===== src/rtl/sr_pkg.sv =====
// Shared definitions for the SR latch driver: FSM state type, default timing
// parameters and a small elaboration-time helper.
package sr_pkg;

    typedef enum logic [1:0] {
        IDLE  = 2'd0,
        PULSE = 2'd1,
        GAP   = 2'd2,
        CHECK = 2'd3
    } sr_state_t;

    localparam int unsigned SR_PULSE_W_DEF = 2;
    localparam int unsigned SR_GAP_W_DEF   = 1;

    function automatic int unsigned sr_max(input int unsigned a, input int unsigned b);
        return (a > b) ? a : b;
    endfunction

endpackage


===== src/rtl/sr_timer.sv =====
// Loadable down-counter with terminal count at 1; holds at zero instead of wrapping.
module sr_timer #(
    parameter int unsigned W = 2
) (
    input  logic         clock,
    input  logic         reset_n,
    input  logic         load,
    input  logic [W-1:0] load_val,
    output logic         tc
);

    logic [W-1:0] count;

    always_ff @(posedge clock or negedge reset_n) begin
        if (!reset_n) begin
            count <= '0;
        end else if (load) begin
            count <= load_val;
        end else if (count != '0) begin
            count <= count - W'(1);
        end
    end

    assign tc = (count == W'(1));

endmodule


===== src/rtl/sr_driver.sv =====
// Turns valid/ready bit writes into timed, non-overlapping S/R pulses for an SR
// latch, then checks the latch Q feedback against the written value.
module sr_driver
    import sr_pkg::*;
#(
    parameter int unsigned PULSE_W = SR_PULSE_W_DEF,
    parameter int unsigned GAP_W   = SR_GAP_W_DEF
) (
    input  logic clock,
    input  logic reset_n,
    input  logic req_valid,
    input  logic req_value,
    output logic req_ready,
    output logic S,
    output logic R,
    input  logic q_fb,
    output logic expected,
    output logic done,
    output logic err,
    input  logic err_clr
);

    localparam int unsigned TW = $clog2(sr_max(PULSE_W, GAP_W) + 1);

    sr_state_t      state, state_n;
    logic           target, target_n;
    logic           known;
    logic           accept, skip;
    logic           tload;
    logic [TW-1:0]  tval;
    logic           tc;

    assign req_ready = (state == IDLE);
    assign accept    = req_valid && req_ready;
    assign skip      = accept && known && (req_value == expected);

    sr_timer #(.W(TW)) u_timer (
        .clock    (clock),
        .reset_n  (reset_n),
        .load     (tload),
        .load_val (tval),
        .tc       (tc)
    );

    always_comb begin
        state_n  = state;
        target_n = target;
        tload    = 1'b0;
        tval     = '0;
        case (state)
            IDLE: begin
                if (accept && !skip) begin
                    state_n  = PULSE;
                    target_n = req_value;
                    tload    = 1'b1;
                    tval     = TW'(PULSE_W);
                end
            end
            PULSE: begin
                if (tc) begin
                    state_n = GAP;
                    tload   = 1'b1;
                    tval    = TW'(GAP_W);
                end
            end
            GAP: begin
                if (tc) state_n = CHECK;
            end
            CHECK: state_n = IDLE;
            default: state_n = IDLE;
        endcase
    end

    // S/R come from next state so they are registered and can never overlap.
    always_ff @(posedge clock or negedge reset_n) begin
        if (!reset_n) begin
            state    <= IDLE;
            target   <= 1'b0;
            known    <= 1'b0;
            expected <= 1'b0;
            S        <= 1'b0;
            R        <= 1'b0;
            done     <= 1'b0;
            err      <= 1'b0;
        end else begin
            state  <= state_n;
            target <= target_n;
            S      <= (state_n == PULSE) && target_n;
            R      <= (state_n == PULSE) && !target_n;
            done   <= skip || (state == CHECK);
            if (state == CHECK) begin
                expected <= target;
                known    <= 1'b1;
            end
            // A mismatch at check time outranks a simultaneous clear.
            if ((state == CHECK) && (q_fb != target)) begin
                err <= 1'b1;
            end else if (err_clr) begin
                err <= 1'b0;
            end
        end
    end

endmodule


===== config.mk =====
export PLATFORM = asap7
export DESIGN_NAME = sr_driver
export DESIGN_NICKNAME = d
export VERILOG_FILES = /design/src/rtl/sr_pkg.sv /design/src/rtl/sr_timer.sv /design/src/rtl/sr_driver.sv
export SDC_FILE = /design/constraint.sdc
export NUM_CORES = 1
export LEC_CHECK = 0
export BUFFER_PORTS_ARGS = -buffer_cell BUFx2_ASAP7_75t_R
export CAP_MARGIN = 20
export CORE_MARGIN = 3
export CORE_UTILIZATION = 40
export CORNER = BC
export DETAILED_ROUTE_END_ITERATION = 8
export PLACE_DENSITY = 0.65
export SETUP_SLACK_MARGIN = 30.0
export SLEW_MARGIN = 20
export SYNTH_ARGS = -nofsm -noshare
export SYNTH_HDL_FRONTEND = slang
export SYNTH_SLANG_ARGS = --single-unit

===== constraint.sdc =====
# times in ps, capacitances in fF
create_clock -name clock -period 300 [get_ports clock]
set_input_delay 0 -clock clock [delete_from_list [all_inputs] [get_ports clock]]
set_output_delay 0 -clock clock [all_outputs]
set_load 0.5 [all_outputs]

==> flow_summary.ini, run 1 <==
[outcome]
status = finished, final reports clean

[placement]
place_hpwl_um = 120
port_buffers = 11
globalplace.congestion = 0.470

[timing]
holdWs_ps = 1.65
slew_headroom = 0.854
hold_viol_final = 0
min_period_ps = 142
finalCritPeriodShare = 0.475
fmax_ghz = 7.02
worstMarginPinSlew_ps = 46.8
setup_tns_ps = 0
finalMaxSlewViolations = 0
rsz0062_at_grt = no
skew_ps = 1.48
finalSetupViolCount = 0

[hold_path]
holdCritPathClass = primary input to flip-flop
min_from = req_value

[worst_setup_path]
worstSetupStartpoint = state[1]
critPathMaxFanout = 6
critical_path.cell_chain = AND3x4, OA21x2, AO22x2
cp_slowest_cell = DFFASRHQNx1
crit_required_ps = 317
cp.arrival_ps = 159
start_kind = flip-flop
path_class = flip-flop to flip-flop
r2r_start = state[1]
slowest_delay_ps = 59
cp-end-kind = flip-flop

[clock_network]
htree_levels = 1
cts_resized = 0
numCtsBuffers = 3
cts_tree = built
clock_latency_ps = 29
cts_num_sinks = 11
cts_root_buf = BUFx2
cts_setup_buffers = 0
clk_path_buf_depth = 2
clkTransAtPathRegs_ps = 15
hold_buffers = 6

[job]
maxCapViolCount = 0

[floorplan]
die_y_um = 10.4
dieArea_um2 = 108
dieWidth_um = 10.4
core_area_um2 = 17.7
start_util = 0.440
pin_count = 12
row_count = 15

[synthesis]
ys_seq_area_frac = 0.536
avgSynthCellArea_um2 = 0.153
yosysWarnings = 1
synthCells = 51
synth_cell_types = 20
ys_ff_latch = 11
synth_area_um2 = 7.79

[global_routing]
grt_start_max_net_pins = 12
m3_usage = 0.0267
grt_pass1_wl_um = 235
globalRoute.busiestLayer = M2
grt_pass1_vias = 546
use_m2 = 0.0352
use_m4 = 0.0131
grt-ovfl-total = 0
grtUsageTotal = 0.0180

[power_and_ir_drop]
power.net_switching_w = 0.0000941
total_power_w = 0.000264
p_int_w = 0.000170
powerDensity_nw_per_um2 = 24700
pwr-share-seq = 0.419
swShare = 0.356
p_leak_nw = 4.81
ir_drop_v = 0.00482
combPwrFrac = 0.445
p_clk_frac = 0.136

[detailed_routing]
finalWirelength_um = 150
drc = 0
wire_per_inst_um = 1.33
first_pass_iters = 2
detail-route-antenna-nets = 0
drtIter0Drc = 11
num_vias = 542
via_per_inst = 4.80

[cells_and_area]
area_growth_pct = 37.4
drive_gt1_frac = 0.386
multi_input_area_um2 = 3.00
n_antenna_cell = 0
seq_area_um2 = 4.17
n_fill_cell = 99
nets = 90
worst paths after layout:
| kind | endpoint | slack [ps] | cells after the start |
|---|---|---|---|
| worst max-delay path | S | 158 | 3 |
| worst min-delay path | S | 2 | 3 |
| worst max register to register | S | 158 | 3 |
| worst min register to register | err | 47 | 2 |
| max in group asynchronous | u_timer.count[0] | 285 | 4 |
| min in group asynchronous | S | 4 | 4 |
synthesized netlist by cell type:
library cell / n / share of area
INVx1: 13 / 0.073
DFFASRHQNx1: 11 / 0.54
AO21x1: 3 / 0.034
NOR2x1: 3 / 0.034
AO22x2: 2 / 0.037
AO32x1: 2 / 0.030
NAND2x1: 2 / 0.022
OA21x2: 2 / 0.026
OAI21x1: 2 / 0.030
AND2x4: 1 / 0.019
AND3x4: 1 / 0.026
AND4x1: 1 / 0.013
AO221x2: 1 / 0.021
OA211x2: 1 / 0.015
OR2x2: 1 / 0.011
OR3x1: 1 / 0.011
OR4x1: 1 / 0.013
TIEHIx1: 1 / 0.0056
XNOR2x1: 1 / 0.022
XNOR2x2: 1 / 0.021
layout make-up:
class | instances | area share
timing repair buffer | 18 | 0.123
tie | 11 | 0.0450
inverter | 13 | 0.0531
tap | 30 | 0.0817
sequential | 11 | 0.390
multi-input combinational | 26 | 0.281
clock buffer | 4 | 0.0272
metrics by stage:
step            util  worst slack [ps]  std cells  cell area [um^2]
2_1_floorplan      -               164         61              8.22
3_3_place_gp   0.559               162        102              9.90
3_5_place_dp   0.559               160        102              9.90
4_1_cts        0.600               158        112              10.6
5_1_grt        0.604               155        113              10.7
6_report       0.604               158        113              10.7
flip-flops by register name, indices dropped and copies added (netlist names):
| register | flops |
|---|---|
| state | 2 |
| err | 1 |
| done | 1 |
| R | 1 |
| known | 1 |
| target | 1 |
| expected | 1 |
| u_timer.count | 2 |
| S | 1 |
layout by cell type, fill, tap and decap left out:
cell          n
AO21x1        3
TIEHIx1      11
OR3x1         1
AO221x2       1
XNOR2x2       1
BUFx2        22
AO22x2        2
OR2x2         1
XNOR2x1       1
AND2x4        1
AND3x4        1
OR4x1         1
NAND2x1       2
OAI21x1       2
OA211x2       1
NOR2x1        3
DFFASRHQNx1  11
AO32x1        2
AND4x1        1
INVx1        13
OA21x2        2
critical path: cells and delay by family, from the launching register on:
kind            cells  cell delay (ps)
compound gates      2               41
simple gates        1               28
flops               1               59
power by group through the flow:
stage               Combinational (W)   Clock, W  Sequential [W]
finish                       0.000118  0.0000360        0.000111
global route                 0.000124  0.0000391        0.000112
CTS                          0.000119  0.0000369        0.000111
detailed placement           0.000117          0        0.000112
global placement             0.000117          0        0.000111
floorplan                   0.0000912          0        0.000109
routing by layer:
metal / wire, um / vias up
M7: 0 / -
M6: 0 / 0
M5: 15 / 0
M4: 17 / 10
M3: 55 / 24
M2: 62 / 291
M1: - / 217
logic make-up after synthesis:
family / synth area share
other cells: 0.00562
compound gates: 0.193
buf+inv: 0.0730
flops: 0.536
simple gates: 0.150
xor+xnor: 0.0431
Note: power is estimated with default switching activity, not from simulation.
==> run 2, diff against run 1 <==
==> constraint.sdc (replaced) <==
# times in ps, capacitances in fF
create_clock -name clock -period 140 [get_ports clock]
set_input_delay 0 -clock clock [delete_from_list [all_inputs] [get_ports clock]]
set_output_delay 0 -clock clock [all_outputs]
set_load 0.5 [all_outputs]
==> run 2 against run 1 <==
Compared with the run above:
- cell count rose by 6.2%
- non-clock buffer count rose by 7
- die area stayed put
- via count rose by 6.6%
- worst setup slack got worse by 150 ps
- register-to-register slack got worse by 150 ps
- clock skew rose by 0.69 ps
- critical path type unchanged
==> flow_summary.ini, run 2 (same netlist as run 1, synthesis figures left out) <==
[timing]
finalSetupViolCount = 0
worstMarginPinSlew_ps = 38.3
holdWs_ps = 1.98
min_period_ps = 135
finalCritPeriodShare = 0.963
fmax_ghz = 7.42
rsz0062_at_grt = yes
finalMaxSlewViolations = 0
setup_tns_ps = 0
hold_viol_final = 0
skew_ps = 2.17
fin_ws_ps = 5.23
slew_headroom = 0.880

[worst_setup_path]
r2r.worst_path.cells = 3
cp.arrival_ps = 151
rr_endpoint = S
cpLargestDelayFamily = flip-flops
start_kind = flip-flop
r2r_start = state[0]
crit_buf_inv = 0
crit_required_ps = 157
cp_slowest_cell = DFFASRHQNx1
cp-end-kind = flip-flop
critical_path.cell_chain = AND3x4, OA21x2, AO22x2
r2r_slack_ps = 5
path_class = flip-flop to flip-flop
slowest_delay_ps = 55
critPathMaxFanout = 5

[global_routing]
grtUsageTotal = 0.0179
grt_start_max_net_pins = 12
grt_pass1_vias = 528
grt_pass1_wl_um = 242
grt-ovfl-total = 0

[floorplan]
core_area_um2 = 17.7
die_y_um = 10.4
row_count = 15
dieArea_um2 = 108
start_util = 0.440
dieWidth_um = 10.4
pin_count = 12

[placement]
port_buffers = 11
globalplace.congestion = 0.463
placed_cell_area_um2 = 10.2
place_hpwl_um = 118
place_ws_ps = 5.14
dp.cells = 105

[outcome]
status = finished, final reports clean

[detailed_routing]
first_pass_iters = 2
drc = 0
wire_per_inst_um = 1.28
via_per_inst = 4.82
num_vias = 578
detail-route-antenna-nets = 0
drtIter0Drc = 22
finalWirelength_um = 154

[cells_and_area]
nets = 97
reg_top3 = state (2), u_timer.count (2)
drive_gt1_frac = 0.456
n_fill_cell = 102
multi_input_area_um2 = 3.06
layout_commonest_cell = BUFx2
n_antenna_cell = 0
seq_area_um2 = 4.17
final_cell_mix = BUFx2, INVx1, DFFASRHQNx1, TIEHIx1, BUFx3
instances_no_fill = 120
final_area_um2 = 11.6
area_growth_pct = 49.2

[power_and_ir_drop]
powerDensity_nw_per_um2 = 59100
p_leak_nw = 5.73
ir_drop_v = 0.0155

[job]
maxCapViolCount = 0

[clock_network]
clkTransAtPathRegs_ps = 17
numCtsBuffers = 3
cts_num_sinks = 11
htree_levels = 1
clk_path_buf_depth = 2
cts_root_buf = BUFx2
cts_tree = built
clock_latency_ps = 30

[hold_path]
holdCritPathClass = primary input to asynchronous set/reset pin
run 2: changes by cell type in the layout (fill, tap and decap cells not counted):
cell	delta
INVx1	-1
NOR2x1	-1
INVx2	+1
BUFx3	+7
BUFx6f	+1
NOR2x2	+1
BUFx12	+1
BUFx2	-2
run 2: report_power, final:
part	leakage, nW	internal, W	switching [W]	total (W)
clock network	0.359	0.0000766	0.0000423	0.000119
logic	4.12	0.000203	0.000144	0.000347
registers	1.25	0.000181	0.0000399	0.000221
total	5.73	0.000461	0.000226	0.000686
run 2: area by class of cell:
type / instances / area share
Timing Repair Buffer: 25 / 0.172
Tie cell: 11 / 0.0414
Sequential cell: 11 / 0.359
Clock buffer: 4 / 0.0389
Tap cell: 30 / 0.0753
Inverter: 13 / 0.0502
Multi-Input combinational cell: 26 / 0.263
run 2: per-layer routing:
layer | wire (um) | global-route usage
M6 | 0 | 0
M5 | 8 | 0.00920
M7 | 0 | 0
M3 | 58 | 0.0254
M4 | 23 | 0.0179
M2 | 65 | 0.0377
run 2: tightest hold or removal path, cell delays in order:
cell and delay (ps):
BUFx2 10, BUFx2 11, BUFx2 11, BUFx2 23
run 2: repair_timing:
action,in CTS,in global routing
setup buffers,2,2
gates resized for setup,3,1
hold buffers,6,1
endpoints found under the hold margin,15,1
endpoints found under the setup margin,12,13
pin swaps,1,1
run 2: worst max-delay path by stage:
stage / startpoint / endpoint / slack (ps) / depth (start not counted)
floorplan: state[1] / R / 6 / 3
global placement: state[0] / S / 7 / 3
detailed placement: state[0] / S / 5 / 3
CTS: state[0] / S / 4 / 3
global route: state[0] / S / 3 / 3
finish: state[0] / S / 5 / 3
run 2: through the flow:
stage                     total power [W]   util
final                            0.000686  0.656
after CTS                        0.000667  0.639
after detailed placement         0.000513  0.574
after floorplan                  0.000428      -
after global routing             0.000712  0.656
after global placement           0.000512  0.574
==> run 3, diff against run 2 <==
==> constraint.sdc (replaced) <==
# times in ps, capacitances in fF
create_clock -name clock -period 140 [get_ports clock]
set_input_delay 7 -clock clock [delete_from_list [all_inputs] [get_ports clock]]
set_output_delay 7 -clock clock [all_outputs]
set_load 0.5 [all_outputs]
==> run 3 against run 2 <==
Compared with the run above:
- critical path depth is the same
- sequential share of layout area up 0.41 points
- worst setup slack improved by 0.070 ps
- cell count down 1.7%
- via count is 3.3% lower
- combinational power about the same
- clock power about the same
- clock-buffer cell count unchanged
- wire length shrank 1.3%
- global-route usage barely moved
- worst hold slack got worse by 0.45 ps
- non-clock buffer count decreased by 2
- largest power group unchanged
- highest routed layer unchanged
==> flow_summary.ini, run 3 (same netlist as run 1, synthesis figures left out) <==
[detailed_routing]
finalWirelength_um = 152
dr_wl_m3_um = 56
num_vias = 559
via_per_inst = 4.74
m4_length_um = 20
drc = 0
first_pass_iters = 2
detail-route-antenna-nets = 0
dr.max_layer_used = M5
wl_m2_um = 66
drtIter0Drc = 22
wire_per_inst_um = 1.29

[power_and_ir_drop]
p_leak_nw = 5.68
ir_drop_v = 0.0155
powerDensity_nw_per_um2 = 59800

[hold_path]
min_path_cells = 4
min_to = err
holdCritPathClass = primary input to flip-flop
min_from = err_clr

[cells_and_area]
area_growth_pct = 47.6
multi_input_area_um2 = 3.06
reg_top3 = state (2), u_timer.count (2)
final_cell_mix = BUFx2, INVx1, DFFASRHQNx1, TIEHIx1, BUFx3
drive_gt1_frac = 0.443
n_antenna_cell = 0
n_fill_cell = 102
fin_util = 0.649
layout_commonest_cell = BUFx2
final_area_um2 = 11.5
nets = 95
seq_area_um2 = 4.17

[timing]
finalSetupViolCount = 0
hold_viol_final = 0
skew_ps = 2.17
slew_headroom = 0.880
rsz0062_at_grt = yes
worstMarginPinSlew_ps = 38.3
min_period_ps = 135
setup_tns_ps = 0
holdWs_ps = 1.53
finalMaxSlewViolations = 0
fmax_ghz = 7.42
finalCritPeriodShare = 0.962

[clock_network]
htree_levels = 1
cts_num_sinks = 11
cts_tree = built
clk_path_buf_depth = 2
clock_latency_ps = 30
cts_root_buf = BUFx2
numCtsBuffers = 3
clkTransAtPathRegs_ps = 17

[floorplan]
die_y_um = 10.4
row_count = 15
pin_count = 12
dieWidth_um = 10.4
dieArea_um2 = 108
start_util = 0.440
core_area_um2 = 17.7

[global_routing]
grt_pass1_wl_um = 239
grt_pass1_vias = 526
grt_start_max_net_pins = 12
grt-ovfl-total = 0
grtUsageTotal = 0.0177

[worst_setup_path]
r2r_slack_ps = 5
cp-end-kind = flip-flop
r2r_start = state[0]
start_kind = flip-flop
critPathMaxFanout = 5
path_class = flip-flop to flip-flop
crit_required_ps = 157
r2r.worst_path.cells = 3
rr_endpoint = S
cp.arrival_ps = 151

[placement]
placed_cell_area_um2 = 10.2
globalplace.congestion = 0.463
port_buffers = 11
place_hpwl_um = 118

[outcome]
status = finished, final reports clean

[job]
maxCapViolCount = 0
==> run 3: timing repair <==
action                                  4_1_cts  5_1_grt
endpoints found under the setup margin       13       13
cloned                                        0        0
endpoints found under the hold margin        14        0
setup buffers                                 2        2
pin swaps                                     1        1
gates resized for setup                       4        1
hold buffers                                  5        0
==> run 3: worst max-delay path by stage <==
stage / slack (ps) / end / cells past startpoint / startpoint
after floorplan: 6 / R / 3 / state[1]
after global placement: 7 / S / 3 / state[0]
after detailed placement: 5 / S / 3 / state[0]
after CTS: 4 / S / 3 / state[0]
after global routing: 3 / S / 3 / state[0]
final: 5 / S / 3 / state[0]
==> run 3: layer usage <==
| layer | GRT usage | vias up |
|---|---|---|
| M1 | - | 227 |
| M2 | 0.0386 | 293 |
| M3 | 0.0248 | 33 |
| M4 | 0.0164 | 6 |
| M5 | 0.00920 | 0 |
| M6 | 0 | 0 |
| M7 | 0 | - |
==> run 3: critical path, stage by stage (launching register included) <==
cell and delay [ps]:
DFFASRHQNx1 55, AND3x4 25, OA21x2 22, AO22x2 18
==> run 3: area by class of cell <==
class	count	share of cell area
multi-input cells	26	0.266
inverters	13	0.0508
repair buffers	23	0.162
clock buffers	4	0.0393
tie cells	11	0.0419
flip-flops and latches	11	0.363
well taps	30	0.0761
==> run 3: power breakdown <==
| group | internal [W] | switching [W] | total (W) |
|---|---|---|---|
| Combinational | 0.000204 | 0.000143 | 0.000347 |
| Clock | 0.0000766 | 0.0000423 | 0.000119 |
| Sequential | 0.000181 | 0.0000399 | 0.000221 |
==> run 3: metrics by stage <==
step	setup slack [ps]	instances	power, W
after floorplan	5.73	61	0.000428
after global placement	7.06	105	0.000512
after detailed placement	5.14	105	0.000513
after CTS	3.99	116	0.000668
after global routing	2.90	118	0.000712
final	5.30	118	0.000687
